==> config.mk <==
export PLATFORM = asap7
export DESIGN_NAME = ins_encoder
export DESIGN_NICKNAME = d
export VERILOG_FILES = /design/src/rtl/ins_encoder.sv
export SDC_FILE = /design/constraint.sdc
export NUM_CORES = 1
export LEC_CHECK = 0
export BUFFER_PORTS_ARGS = -buffer_cell BUFx2_ASAP7_75t_R
export CAP_MARGIN = 20
export CORE_MARGIN = 1.2
export CORE_UTILIZATION = 52
export CORNER = TC
export CTS_BUF_LIST = BUFx4_ASAP7_75t_R
export DETAILED_ROUTE_END_ITERATION = 16
export PLACE_DENSITY = 0.82
export SYNTH_ARGS = -nofsm -noshare
export SYNTH_HDL_FRONTEND = slang
export SYNTH_SLANG_ARGS = --single-unit
==> constraint.sdc <==
# times in ps, capacitances in fF
create_clock -name clk -period 520 [get_ports clk]
set_clock_uncertainty 10 [all_clocks]
set_input_delay 52 -clock clk [delete_from_list [all_inputs] [get_ports clk]]
set_output_delay 52 -clock clk [all_outputs]
set_load 0.5 [all_outputs]
==> src/rtl/ins_encoder.sv <==
// Instruction assembler / program loader: turns one-hot opcode beats plus operand
// fields into MIPS words and writes them sequentially into imem from address 0.
module ins_encoder #(
    parameter int unsigned ADDR_W = 10,
    parameter int unsigned DEPTH  = 1024
) (
    input  logic              clk,
    input  logic              rst,
    input  logic              start,
    input  logic              in_valid,
    output logic              in_ready,
    input  logic [31:0]       code,
    input  logic [4:0]        rs,
    input  logic [4:0]        rt,
    input  logic [4:0]        rd,
    input  logic [4:0]        shamt,
    input  logic [15:0]       imm,
    input  logic [25:0]       target,
    input  logic              last,
    output logic              imem_we,
    output logic [ADDR_W-1:0] imem_addr,
    output logic [31:0]       imem_wdata,
    output logic [ADDR_W:0]   ins_count,
    output logic              busy,
    output logic              done,
    output logic              err
);

    typedef enum logic [1:0] {StIdle, StLoad, StDone, StErr} state_e;

    localparam logic [ADDR_W:0] DepthW = DEPTH[ADDR_W:0];

    state_e            state_q, state_d;
    logic [ADDR_W:0]   count_q, count_d;
    logic              we_q, we_d;
    logic [ADDR_W-1:0] addr_q, addr_d;
    logic [31:0]       wdata_q, wdata_d;
    logic              legal;
    logic              accept;
    logic [31:0]       enc;

    function automatic logic [31:0] r_word(logic [4:0] s, logic [4:0] t, logic [4:0] d,
                                           logic [4:0] sh, logic [5:0] fn);
        return {6'b000000, s, t, d, sh, fn};
    endfunction

    // Exactly one bit set, and that bit is not the reserved bit 31.
    assign legal = (code != 32'd0) && ((code & (code - 32'd1)) == 32'd0) && !code[31];

    always_comb begin
        enc = 32'd0;
        if (legal) begin
            unique case (1'b1)
                code[0]:  enc = r_word(rs, rt, rd, 5'd0, 6'h20);
                code[1]:  enc = r_word(rs, rt, rd, 5'd0, 6'h21);
                code[2]:  enc = r_word(rs, rt, rd, 5'd0, 6'h22);
                code[3]:  enc = r_word(rs, rt, rd, 5'd0, 6'h23);
                code[4]:  enc = r_word(rs, rt, rd, 5'd0, 6'h24);
                code[5]:  enc = r_word(rs, rt, rd, 5'd0, 6'h25);
                code[6]:  enc = r_word(rs, rt, rd, 5'd0, 6'h26);
                code[7]:  enc = r_word(rs, rt, rd, 5'd0, 6'h27);
                code[8]:  enc = r_word(rs, rt, rd, 5'd0, 6'h2a);
                code[9]:  enc = r_word(rs, rt, rd, 5'd0, 6'h2b);
                code[10]: enc = r_word(5'd0, rt, rd, shamt, 6'h00);
                code[11]: enc = r_word(5'd0, rt, rd, shamt, 6'h02);
                code[12]: enc = r_word(5'd0, rt, rd, shamt, 6'h03);
                code[13]: enc = r_word(rs, rt, rd, 5'd0, 6'h04);
                code[14]: enc = r_word(rs, rt, rd, 5'd0, 6'h06);
                code[15]: enc = r_word(rs, rt, rd, 5'd0, 6'h07);
                code[16]: enc = r_word(rs, 5'd0, 5'd0, 5'd0, 6'h08);
                code[17]: enc = {6'h08, rs, rt, imm};
                code[18]: enc = {6'h09, rs, rt, imm};
                code[19]: enc = {6'h0c, rs, rt, imm};
                code[20]: enc = {6'h0d, rs, rt, imm};
                code[21]: enc = {6'h0e, rs, rt, imm};
                code[22]: enc = {6'h23, rs, rt, imm};
                code[23]: enc = {6'h2b, rs, rt, imm};
                code[24]: enc = {6'h04, rs, rt, imm};
                code[25]: enc = {6'h05, rs, rt, imm};
                code[26]: enc = {6'h0a, rs, rt, imm};
                code[27]: enc = {6'h0b, rs, rt, imm};
                code[28]: enc = {6'h0f, 5'd0, rt, imm};
                code[29]: enc = {6'h02, target};
                code[30]: enc = {6'h03, target};
                default:  enc = 32'd0;
            endcase
        end
    end

    assign in_ready = (state_q == StLoad) && (count_q < DepthW);
    assign accept   = in_valid && in_ready;

    always_comb begin
        state_d = state_q;
        count_d = count_q;
        we_d    = 1'b0;
        addr_d  = addr_q;
        wdata_d = wdata_q;
        case (state_q)
            StIdle, StDone, StErr: begin
                if (start) begin
                    state_d = StLoad;
                    count_d = '0;
                end
            end
            StLoad: begin
                // A restart wins over a beat; an already registered write is unaffected.
                if (start) begin
                    count_d = '0;
                end else if (accept) begin
                    if (legal) begin
                        we_d    = 1'b1;
                        addr_d  = count_q[ADDR_W-1:0];
                        wdata_d = enc;
                        count_d = count_q + 1'b1;
                        if (last) state_d = StDone;
                    end else begin
                        state_d = StErr;
                    end
                end
            end
            default: state_d = StIdle;
        endcase
    end

    always_ff @(posedge clk) begin
        if (rst) begin
            state_q <= StIdle;
            count_q <= '0;
            we_q    <= 1'b0;
            addr_q  <= '0;
            wdata_q <= 32'd0;
        end else begin
            state_q <= state_d;
            count_q <= count_d;
            we_q    <= we_d;
            addr_q  <= addr_d;
            wdata_q <= wdata_d;
        end
    end

    assign imem_we    = we_q;
    assign imem_addr  = addr_q;
    assign imem_wdata = wdata_q;
    assign ins_count  = count_q;
    assign busy       = (state_q == StLoad);
    assign done       = (state_q == StDone);
    assign err        = (state_q == StErr);

endmodule

======== Word level (Yosys, flattened, before mapping) ========
Index checks and enable logic that the tools add are counted.
storage, ports and cells
  output and inout port bits .............. 58
  input bits .............................. 99
  word-level logic and storage cells ...... 47
  register bits ........................... 56
cells by class
  order comparisons ....................... 1
  equal/unequal tests ..................... 9
  multiplexer cells ....................... 13
  bitwise logic cells ..................... 4
  reduce and logical (&&, ||, !) cells .... 13
  add/sub/neg operators ................... 2
operators with widths
  cell                                                    number
  one-hot mux 32 bit (31 select lines)                    1
  two-way mux 11 bit                                      4
  AND 32 bit                                              1
  logical NOT 32 bit                                      1
  nonzero test 32 bit                                     1
  subtractor 32 x 1 -> 32 bit (second input constant)     1
  one-hot mux 11 bit (2 select lines)                     1
  adder 11 x 1 -> 11 bit (second input constant)          1
  less-than comparator 11 bit (second input constant)     1
  two-way mux 2 bit                                       5
  AND reduction 4 bit                                     2
  inequality test 3 x 2 -> 1 bit (second input constant)  2
  == test 2 bit (second input constant)                   2
  logical AND 1 bit                                       4
  inequality test 2 bit (second input constant)           2
  one-hot mux 2 bit (2 select lines)                      1
  OR reduction 4 bit                                      1
  inequality test 3 bit (second input constant)           1
  NOT 1 bit                                               3
  AND reduction 3 bit                                     1
  OR reduction 3 bit                                      1
  == test 2 x 1 -> 1 bit (second input constant)          1
  logical NOT 2 bit                                       1
  inequality test 2 x 1 -> 1 bit (second input constant)  1
  other kinds (2)                                         2

======== Depth between registers and ports, before layout ========
Gate-level depths: netlist of run 1.
  word-level depth ........................ 9
  gate-level depth with buffers ........... 10
  mapped depth without buffers ............ 7

======== Worst setup path after synthesis of run 1 ========
No wires, ideal clock.
  path type ............................... in2reg
  from .................................... input code[1]
  to ...................................... register count_q[10] (netlist: ins_count[10])
  path buffers ............................ 3
  library setup time ...................... 20.9 ps
  arrival ................................. 390.2 ps
  path slack .............................. 98.9 ps
  data required time ...................... 489.1 ps
  cell stages on the path ................. 10
  cell sequence ........................... OR4x1 BUFx3 OR5x1 AO22x1 OR4x1 OR4x1 BUFx3 BUFx3 OR5x1 AOI21x1
between the ends
  longest elaborated chain between the ends .. 7
  elaborated cells between the ends (all ways) .. 8
  those cells by class .................... add/sub: 1; eq/ne: 1; bitwise: 1; reduce/logical: 5
ends and longest elaborated chain
  item                                                 RTL line  source
  start, declared                                      12        input logic [31:0] code,
  subtractor 32 x 1 -> 32 bit                          48        assign legal = (code != 32'd0) && ((code & (code - 32'd1)) == 32'd0) && !code[31];
  AND 32 bit                                           48
  logical NOT 32 bit                                   48
  logical AND 1 bit (*) (2 in a row)                   48
  inequality test 3 x 2 -> 1 bit (no source line) (*)  -
  AND reduction 3 bit (no source line) (*)             -
  end signal, assigned                                 135       count_q <= count_d;
  end, declared                                        34        logic [ADDR_W:0] count_q, count_d;
Every way passes the cells marked *; elsewhere a longest branch is shown, timed or not.
A chain may end at the register's enable or synchronous reset.

======== Worst setup path after layout of run 1 ========
  from .................................... input code[7]
  to ...................................... register addr_q[7] (netlist: imem_addr[7])
between the ends
  longest elaborated chain between the ends .. 6
  elaborated cells between the ends (all ways) .. 7
  those cells by class .................... add/sub: 1; bitwise: 1; reduce/logical: 5
ends and longest elaborated chain
  item                                      RTL line  source
  subtractor 32 x 1 -> 32 bit               48
  AND 32 bit                                48
  logical NOT 32 bit                        48
  logical AND 1 bit (*) (2 in a row)        48
  AND reduction 4 bit (no source line) (*)  -
  end signal, assigned                      137       addr_q <= addr_d;
  end, declared                             36        logic [ADDR_W-1:0] addr_q, addr_d;
Marked as above.

==> results.yml, run 1 <==
timing:
  hold_viol: 0
  rsz0062_at_grt: "no"
  max_slew_margin_pct: 29.1
  clock.fmax_mhz: 2360
  maxSlewViolCount: 0
  worst_slew_pin_slew_ps: 227
  finalSetupViolCount: 0
  tns_ps: 0
  fin_crit_sh_pct: 81.3
  fin_crit_ps: 423
floorplan:
  rows: 36
  initial_core_util_pct: 54.5
  io_pins: 157
  core-area_um2: 97.1
  dieArea_um2: 156
  die_w_um: 12.5
  die_height_um: 12.5
yosys:
  yosysWarnings: 1
  syn-num-nets: 525
  synth_comb_area_leader: "compound AO/OA/AOI/OAI gates"
  yosysUniqueCellTypes: 31
  async_reset_ff_share_pct: 0
  syn_area_um2: 52.9
  yosysSeqAreaShare_pct: 30.3
  ys_ff_latch: 55
  synth-main-ff-cell: "DFFHQNx1"
  synth_compound_area_share_pct: 33.6
  synth-simple-area-share_pct: 25.8
  synth_xor_area_share_pct: 0
  postSynthAreaPerCell_um2: 0.124
  synth-adder-area-share_pct: 0.248
  syn_inst: 426
min_path:
  min_path_type: "primary input to flop"
clock_network:
  clock_sinks: 55
  htreeDepth: 2
  max-clock-path-buffers: 2
  cts-resized-gates: 0
  cts_made_buffers: 5
  cts_tree: "built"
  clk_latency_ps: 60
  cts_setup_buffers: 0
  clk_pin_slew_ps: 27
  postCtsHoldBufs: 0
  root_buffer: "BUFx4"
global_route:
  grt_pass1_vias: 4635
  m4_usage_pct: 4.14
  grt_usage_pct: 10.5
  grt-busiest-layer: "M2"
  grt_overflow: 0
  globalRoutem3Util_pct: 20.0
  grt_pass1_wl_um: 2140
  grt_max_degree: 44
  grt_use_m2_pct: 23.1
setup_path:
  rr_worst_depth: 7
  cp-startpoint: "code[7]"
  cpMostUsedCell: "OR4x1"
  cp.required_ps: 566
  crit_fanout: 19
  startpoint_type: "primary input"
  r2r_start: "ins_count[1]"
  reg2reg_slack_ps: 164
  r2r_end: "ins_count[10]"
  crit_path_top_delay_cell: "OR4x1"
  path_cells: "BUFx2, OR4x1, OR5x1, AO22x1, OR4x1, OR4x1, BUFx3, OR3x1, OA211x2"
  end_kind: "flop"
  cp.arrival_ps: 469
  critPathMaxStageDelay_ps: 67
  crit_end: "imem_addr[7]"
  worst-setup-path-type: "primary input to flop"
routing:
  wl_m3_um: 628
  drc: 0
  wl_per_cell_um: 2.15
  dr_total_vias: 4887
  dr_wl_m4_um: 196
  dr.pass1.iters: 4
  wl_um: 1380
  drt_iter0_drc: 144
  wl_m2_um: 454
  viasPerCell: 7.64
  ant_nets: 0
cells_and_area:
  antenna_cells: 0
  drive_above_1_share_pct: 49.6
  finalInstanceArea_um2: 65.3
  fin_nets: 667
  synthToLayoutAreaGrowth_pct: 23.4
outcome:
  outcome: "finished clean"
power_and_ir_drop:
  leakagePower_uw: 0.0609
  powerDensity_mw_per_mm2: 3340
  vdd_drop_max_v: 0.00191
placement:
  place_hpwl_um: 1110
  place_congestion: 0.579
  io_buffers: 155
  placed_area_um2: 64.6
job:
  cap_violations: 0
## flip-flops by register name, indices dropped and copies added (netlist names)
signal      count
imem_addr      10
imem_we         1
ins_count      11
state_q         2
imem_wdata     31
## synthesized netlist by cell type (2+ instances only)
library cell / instances / area, µm²
BUFx5: 2 / 0.233
AND2x2: 5 / 0.437
OR2x2: 19 / 1.66
AND3x1: 7 / 0.612
NAND2x1: 3 / 0.262
NOR3x1: 10 / 1.60
INVx1: 59 / 2.58
NOR2x1: 6 / 0.525
DFFHQNx1: 55 / 16.0
OA21x2: 16 / 1.63
AO22x1: 15 / 1.97
AO21x1: 4 / 0.350
OAI21x1: 31 / 3.62
BUFx3: 9 / 0.787
OR4x1: 35 / 3.57
BUFx2: 14 / 1.02
BUFx4f: 3 / 0.350
AO222x2: 11 / 1.92
AO221x1: 4 / 0.583
OA31x2: 6 / 1.31
AOI21x1: 2 / 0.233
OA211x2: 50 / 5.83
BUFx6f: 2 / 0.292
OR5x1: 4 / 0.467
OR3x1: 47 / 4.11
AND5x1: 2 / 0.233
## where the power goes
| group | switching, µW | internal (µW) |
|---|---|---|
| clock network | 39.1 | 19.4 |
| registers | 0.271 | 124 |
| logic | 16.1 | 18.8 |
| total | 55.5 | 163 |
## area by class of cell
| cell class | instances | area [µm²] |
|---|---|---|
| tie cells | 1 | 0.0437 |
| clock buffers | 5 | 0.510 |
| fillers | 533 | 31.8 |
| clock inverters | 2 | 0.160 |
| flip-flops and latches | 55 | 16.0 |
| multi-input cells | 281 | 31.5 |
| well taps | 72 | 2.10 |
| inverters | 59 | 2.58 |
| repair buffers | 165 | 12.3 |
## kinds of logic after synthesis
kind of cell             count (synthesis)
buffers and inverters                   89
adder cells (fa/ha/maj)                  1
AO/OA/AOI/OAI                          141
other                                    1
flip-flops                              55
AND/OR/NAND/NOR                        139
## worst min path at each step
| stage | start | end | slack, ps | depth (start not counted) |
|---|---|---|---|---|
| 3_5_place_dp | ins_count[10] | ins_count[10] | 49 | 1 |
| 3_3_place_gp | ins_count[10] | ins_count[10] | 49 | 1 |
| 5_1_grt | imm[1] | imem_wdata[1] | 24 | 3 |
| 4_1_cts | start | state_q[0] | 26 | 3 |
| 2_1_floorplan | ins_count[10] | ins_count[10] | 45 | 1 |
| 6_report | start | state_q[0] | 26 | 3 |
## placed cells by master (no fill, tap or decap), drive strengths merged
| cell type | Yosys | routed |
|---|---|---|
| AND2 | 5 | 5 |
| AND3 | 7 | 7 |
| AND5 | 2 | 2 |
| AO21 | 4 | 4 |
| AO22 | 15 | 15 |
| AO221 | 4 | 4 |
| AO222 | 11 | 11 |
| AOI21 | 2 | 2 |
| BUF | 30 | 170 |
| DFFHQN | 55 | 55 |
| INV | 59 | 61 |
| MAJ | 1 | 1 |
| NAND2 | 3 | 3 |
| NOR2 | 6 | 6 |
| NOR3 | 10 | 10 |
| OA21 | 16 | 16 |
| OA211 | 50 | 50 |
| OA22 | 1 | 1 |
| OA31 | 6 | 6 |
| OAI21 | 31 | 31 |
| OAI22 | 1 | 1 |
| OR2 | 20 | 20 |
| OR3 | 47 | 47 |
| OR4 | 35 | 35 |
| OR5 | 4 | 4 |
| TIELO | 1 | 1 |
## layer usage
layer,up-vias,share of wire [%]
M7,-,0
M6,0,0
M5,2,6.9
M4,107,14
M3,416,46
M2,2485,33
M1,1877,-
## worst max-delay path, delay by kind of cell
family	cells	cell delay [ps]
buf+inv	2	75
compound gates	2	66
simple gates	5	270
## per-stage QoR
step / worst slack (ps) / hold WS [ps] / total power [µW] / instances / util [%]
final: 97.1 / 26.0 / 218 / 640 / 67.2
after global routing: 93.7 / 23.9 / 224 / 640 / 67.2
after detailed placement: 38.6 / 49.1 / 165 / 633 / 66.5
after global placement: 45.4 / 48.6 / 164 / 633 / 66.5
after floorplan: 98.9 / 44.8 / 146 / 426 / -
after CTS: 101 / 25.6 / 218 / 640 / 67.2
Power figures use the tool's default switching activity.
==> run 2, diff against run 1 <==
--- a/config.mk
+++ b/config.mk
@@ -5,10 +5,11 @@
 export SDC_FILE = /design/constraint.sdc
 export NUM_CORES = 1
 export LEC_CHECK = 0
+export ABC_AREA = 1
 export BUFFER_PORTS_ARGS = -buffer_cell BUFx2_ASAP7_75t_R
 export CAP_MARGIN = 20
 export CORE_MARGIN = 1.2
-export CORE_UTILIZATION = 52
+export CORE_UTILIZATION = 55
 export CORNER = TC
 export CTS_BUF_LIST = BUFx4_ASAP7_75t_R
 export DETAILED_ROUTE_END_ITERATION = 16
==> constraint.sdc (replaced) <==
# times in ps, capacitances in fF
create_clock -name clk -period 410 [get_ports clk]
set_clock_uncertainty 10 [all_clocks]
set_input_delay 41 -clock clk [delete_from_list [all_inputs] [get_ports clk]]
set_output_delay 41 -clock clk [all_outputs]
set_load 0.5 [all_outputs]
==> run 2 against run 1 <==
  * Combinational power rose by 130%
  * Critical path depth up 7
  * Worst setup slack worse by 45 ps
==> results.yml, run 2 <==
yosys:
  syn_inst: 659
  async_reset_ff_share_pct: 0
  syn_area_um2: 71.3
  ys_ff_latch: 55
  synth_common_cells: "NOR2x1, INVx1, OAI21x1"
  yosysSeqAreaShare_pct: 22.5
  yosysMostFrequentCell: "NOR2x1"
  syn-num-nets: 758
  synth.top_cell.area_share_pct: 22.5
  postSynthAreaPerCell_um2: 0.108
  synth-main-ff-cell: "DFFHQNx1"
  yosysUniqueCellTypes: 28
  netlist_top_cells_area: "DFFHQNx1, NOR2x1, OAI21x1, NAND2x1, INVx1"
  yosysTopAreaCell: "DFFHQNx1"
  yosysWarnings: 1
setup_path:
  critPathMaxStageDelay_ps: 36
  critical_path.top_delay_family: "simple AND/OR/NAND/NOR gates"
  crit_path_top_delay_cell: "BUFx6f"
  crit_cells: 16
  end_kind: "flop"
  worst-setup-path-type: "primary input to flop"
  cp.required_ps: 458
  rr_worst_depth: 9
  cp-startpoint: "code[12]"
  cp.buffers_inverters: 3
  r2r_start: "state_q[1]"
  startpoint_type: "primary input"
  path_cells: "BUFx2, NOR2x1, NAND2x1, NOR2x1, NAND2x1, OAI21x1, NAND2x1, NOR2x1, NAND2x1, NOR2x1, NAND2x2, NOR2x2, BUFx6f, BUFx6f, OAI21x1, NOR2x1"
  crit_fanout: 28
  cp.arrival_ps: 406
  cpMostUsedCell: "NOR2x1"
placement:
  place_hpwl_um: 1490
  io_buffers: 155
  place_congestion: 0.623
clock_network:
  cts_tree: "built"
  clock_sinks: 55
  cts-resized-gates: 0
  htreeDepth: 2
  root_buffer: "BUFx4"
  clk_pin_slew_ps: 32
  cts_made_buffers: 5
  clk_latency_ps: 61
  max-clock-path-buffers: 2
floorplan:
  core-area_um2: 126
  initial_core_util_pct: 56.8
  rows: 41
  die_w_um: 13.8
  die_height_um: 13.8
  io_pins: 157
  dieArea_um2: 190
cells_and_area:
  antenna_cells: 0
  layout_common_cells: "BUFx2, NOR2x1, INVx1"
  synthToLayoutAreaGrowth_pct: 21.7
  largest_reg_flops: 31
  fin_nets: 933
  final_common_cell: "BUFx2"
  nFillCells: 688
  drive_above_1_share_pct: 29.5
power_and_ir_drop:
  powerDensity_mw_per_mm2: 3640
  vdd_drop_max_v: 0.00184
  leakagePower_uw: 0.0757
  power_uw: 316
routing:
  drt_iter0_drc: 54
  dr_total_vias: 5949
  dr.pass1.iters: 4
  drc: 0
  viasPerCell: 6.49
  wl_per_cell_um: 1.84
  wl_um: 1690
  ant_nets: 0
timing:
  max_slew_margin_pct: 64.5
  finalSetupViolCount: 0
  rsz0062_at_grt: "no"
  hold_viol: 0
  clock.fmax_mhz: 2790
  fin_crit_sh_pct: 87.4
  fin_crit_ps: 358
  worst_slew_pin_slew_ps: 114
  maxSlewViolCount: 0
  tns_ps: 0
job:
  cap_violations: 0
min_path:
  min_path_type: "primary input to flop"
  min_path_cells: 2
  hold_path.startpoint: "rst"
global_route:
  grt_pass1_vias: 5915
  grt_overflow: 0
  grt_usage_pct: 10.8
  grt_pass1_wl_um: 2720
  grt_max_degree: 29
outcome:
  outcome: "finished clean"
-- run 2: cell types whose count changed after synthesis, moves of 42 or more --
cell	before	now
NAND2x1	3	74
OA211x2	50	0
INVx1	59	108
OAI21x1	31	78
OR3x1	47	5
NOR2x1	6	147
-- run 2: metrics by stage --
stage	instances	utilization (%)	setup WS (ps)	hold WS, ps	instance area [µm²]
after floorplan	659	-	20.0	39.3	71.3
after global placement	908	68.5	5.99	57.0	86.0
after detailed placement	908	68.5	-5.38	57.5	86.0
after CTS	916	69.1	59.4	6.50	86.7
after global routing	916	69.1	39.1	7.37	86.7
final	916	69.1	51.8	5.86	86.7
-- run 2: final timing paths --
check / slack, ps / end
worst max register to register: 62 / imem_wdata[22]
worst max-delay path: 52 / imem_wdata[21]
worst min-delay path: 6 / ins_count[8]
worst min register to register: 57 / imem_addr[3]
-- run 2: cell type report --
type	count	area [µm²]	share of cell area (%)
multi-input combinational	467	47.6	54.9
sequential	55	16.0	18.5
timing repair buffer	195	15.2	17.5
inverter	109	4.81	5.55
tap	82	2.39	2.76
clock buffer	5	0.510	0.589
clock inverter	2	0.160	0.185
tie	1	0.0437	0.0504
-- run 2: logic make-up (layout without fill, tap and decap cells) --
family,count (synthesis),count (layout),synth area share (%)
xor gates and xnor gates,3,3,0.675
other,1,1,0.0614
AOI/OAI and AO/OA,154,154,24.7
buffers and inverters,136,311,10.7
DFF,55,55,22.5
and+or+nand+nor,310,310,41.4
-- run 2: timing repair --
item                                   in CTS  in global routing
endpoints found under the hold margin       2                  0
setup buffers                               0                  0
hold buffers                                1                  0
-- run 2: per-layer routing --
metal / track usage, % / up-vias / wire [µm]
M5: 5.39 / 2 / 133
M6: 0 / 0 / 0
M1: - / 2433 / -
M4: 2.35 / 123 / 155
M7: 0 / - / 0
M2: 22.0 / 3008 / 570
M3: 22.7 / 383 / 830
-- run 2: power breakdown --
| part | leakage (µW) | switching (µW) | internal [µW] |
|---|---|---|---|
| Clock | 0.000776 | 52.3 | 24.7 |
| Combinational | 0.0629 | 46.5 | 33.4 |
| Sequential | 0.0120 | 0.924 | 158 |
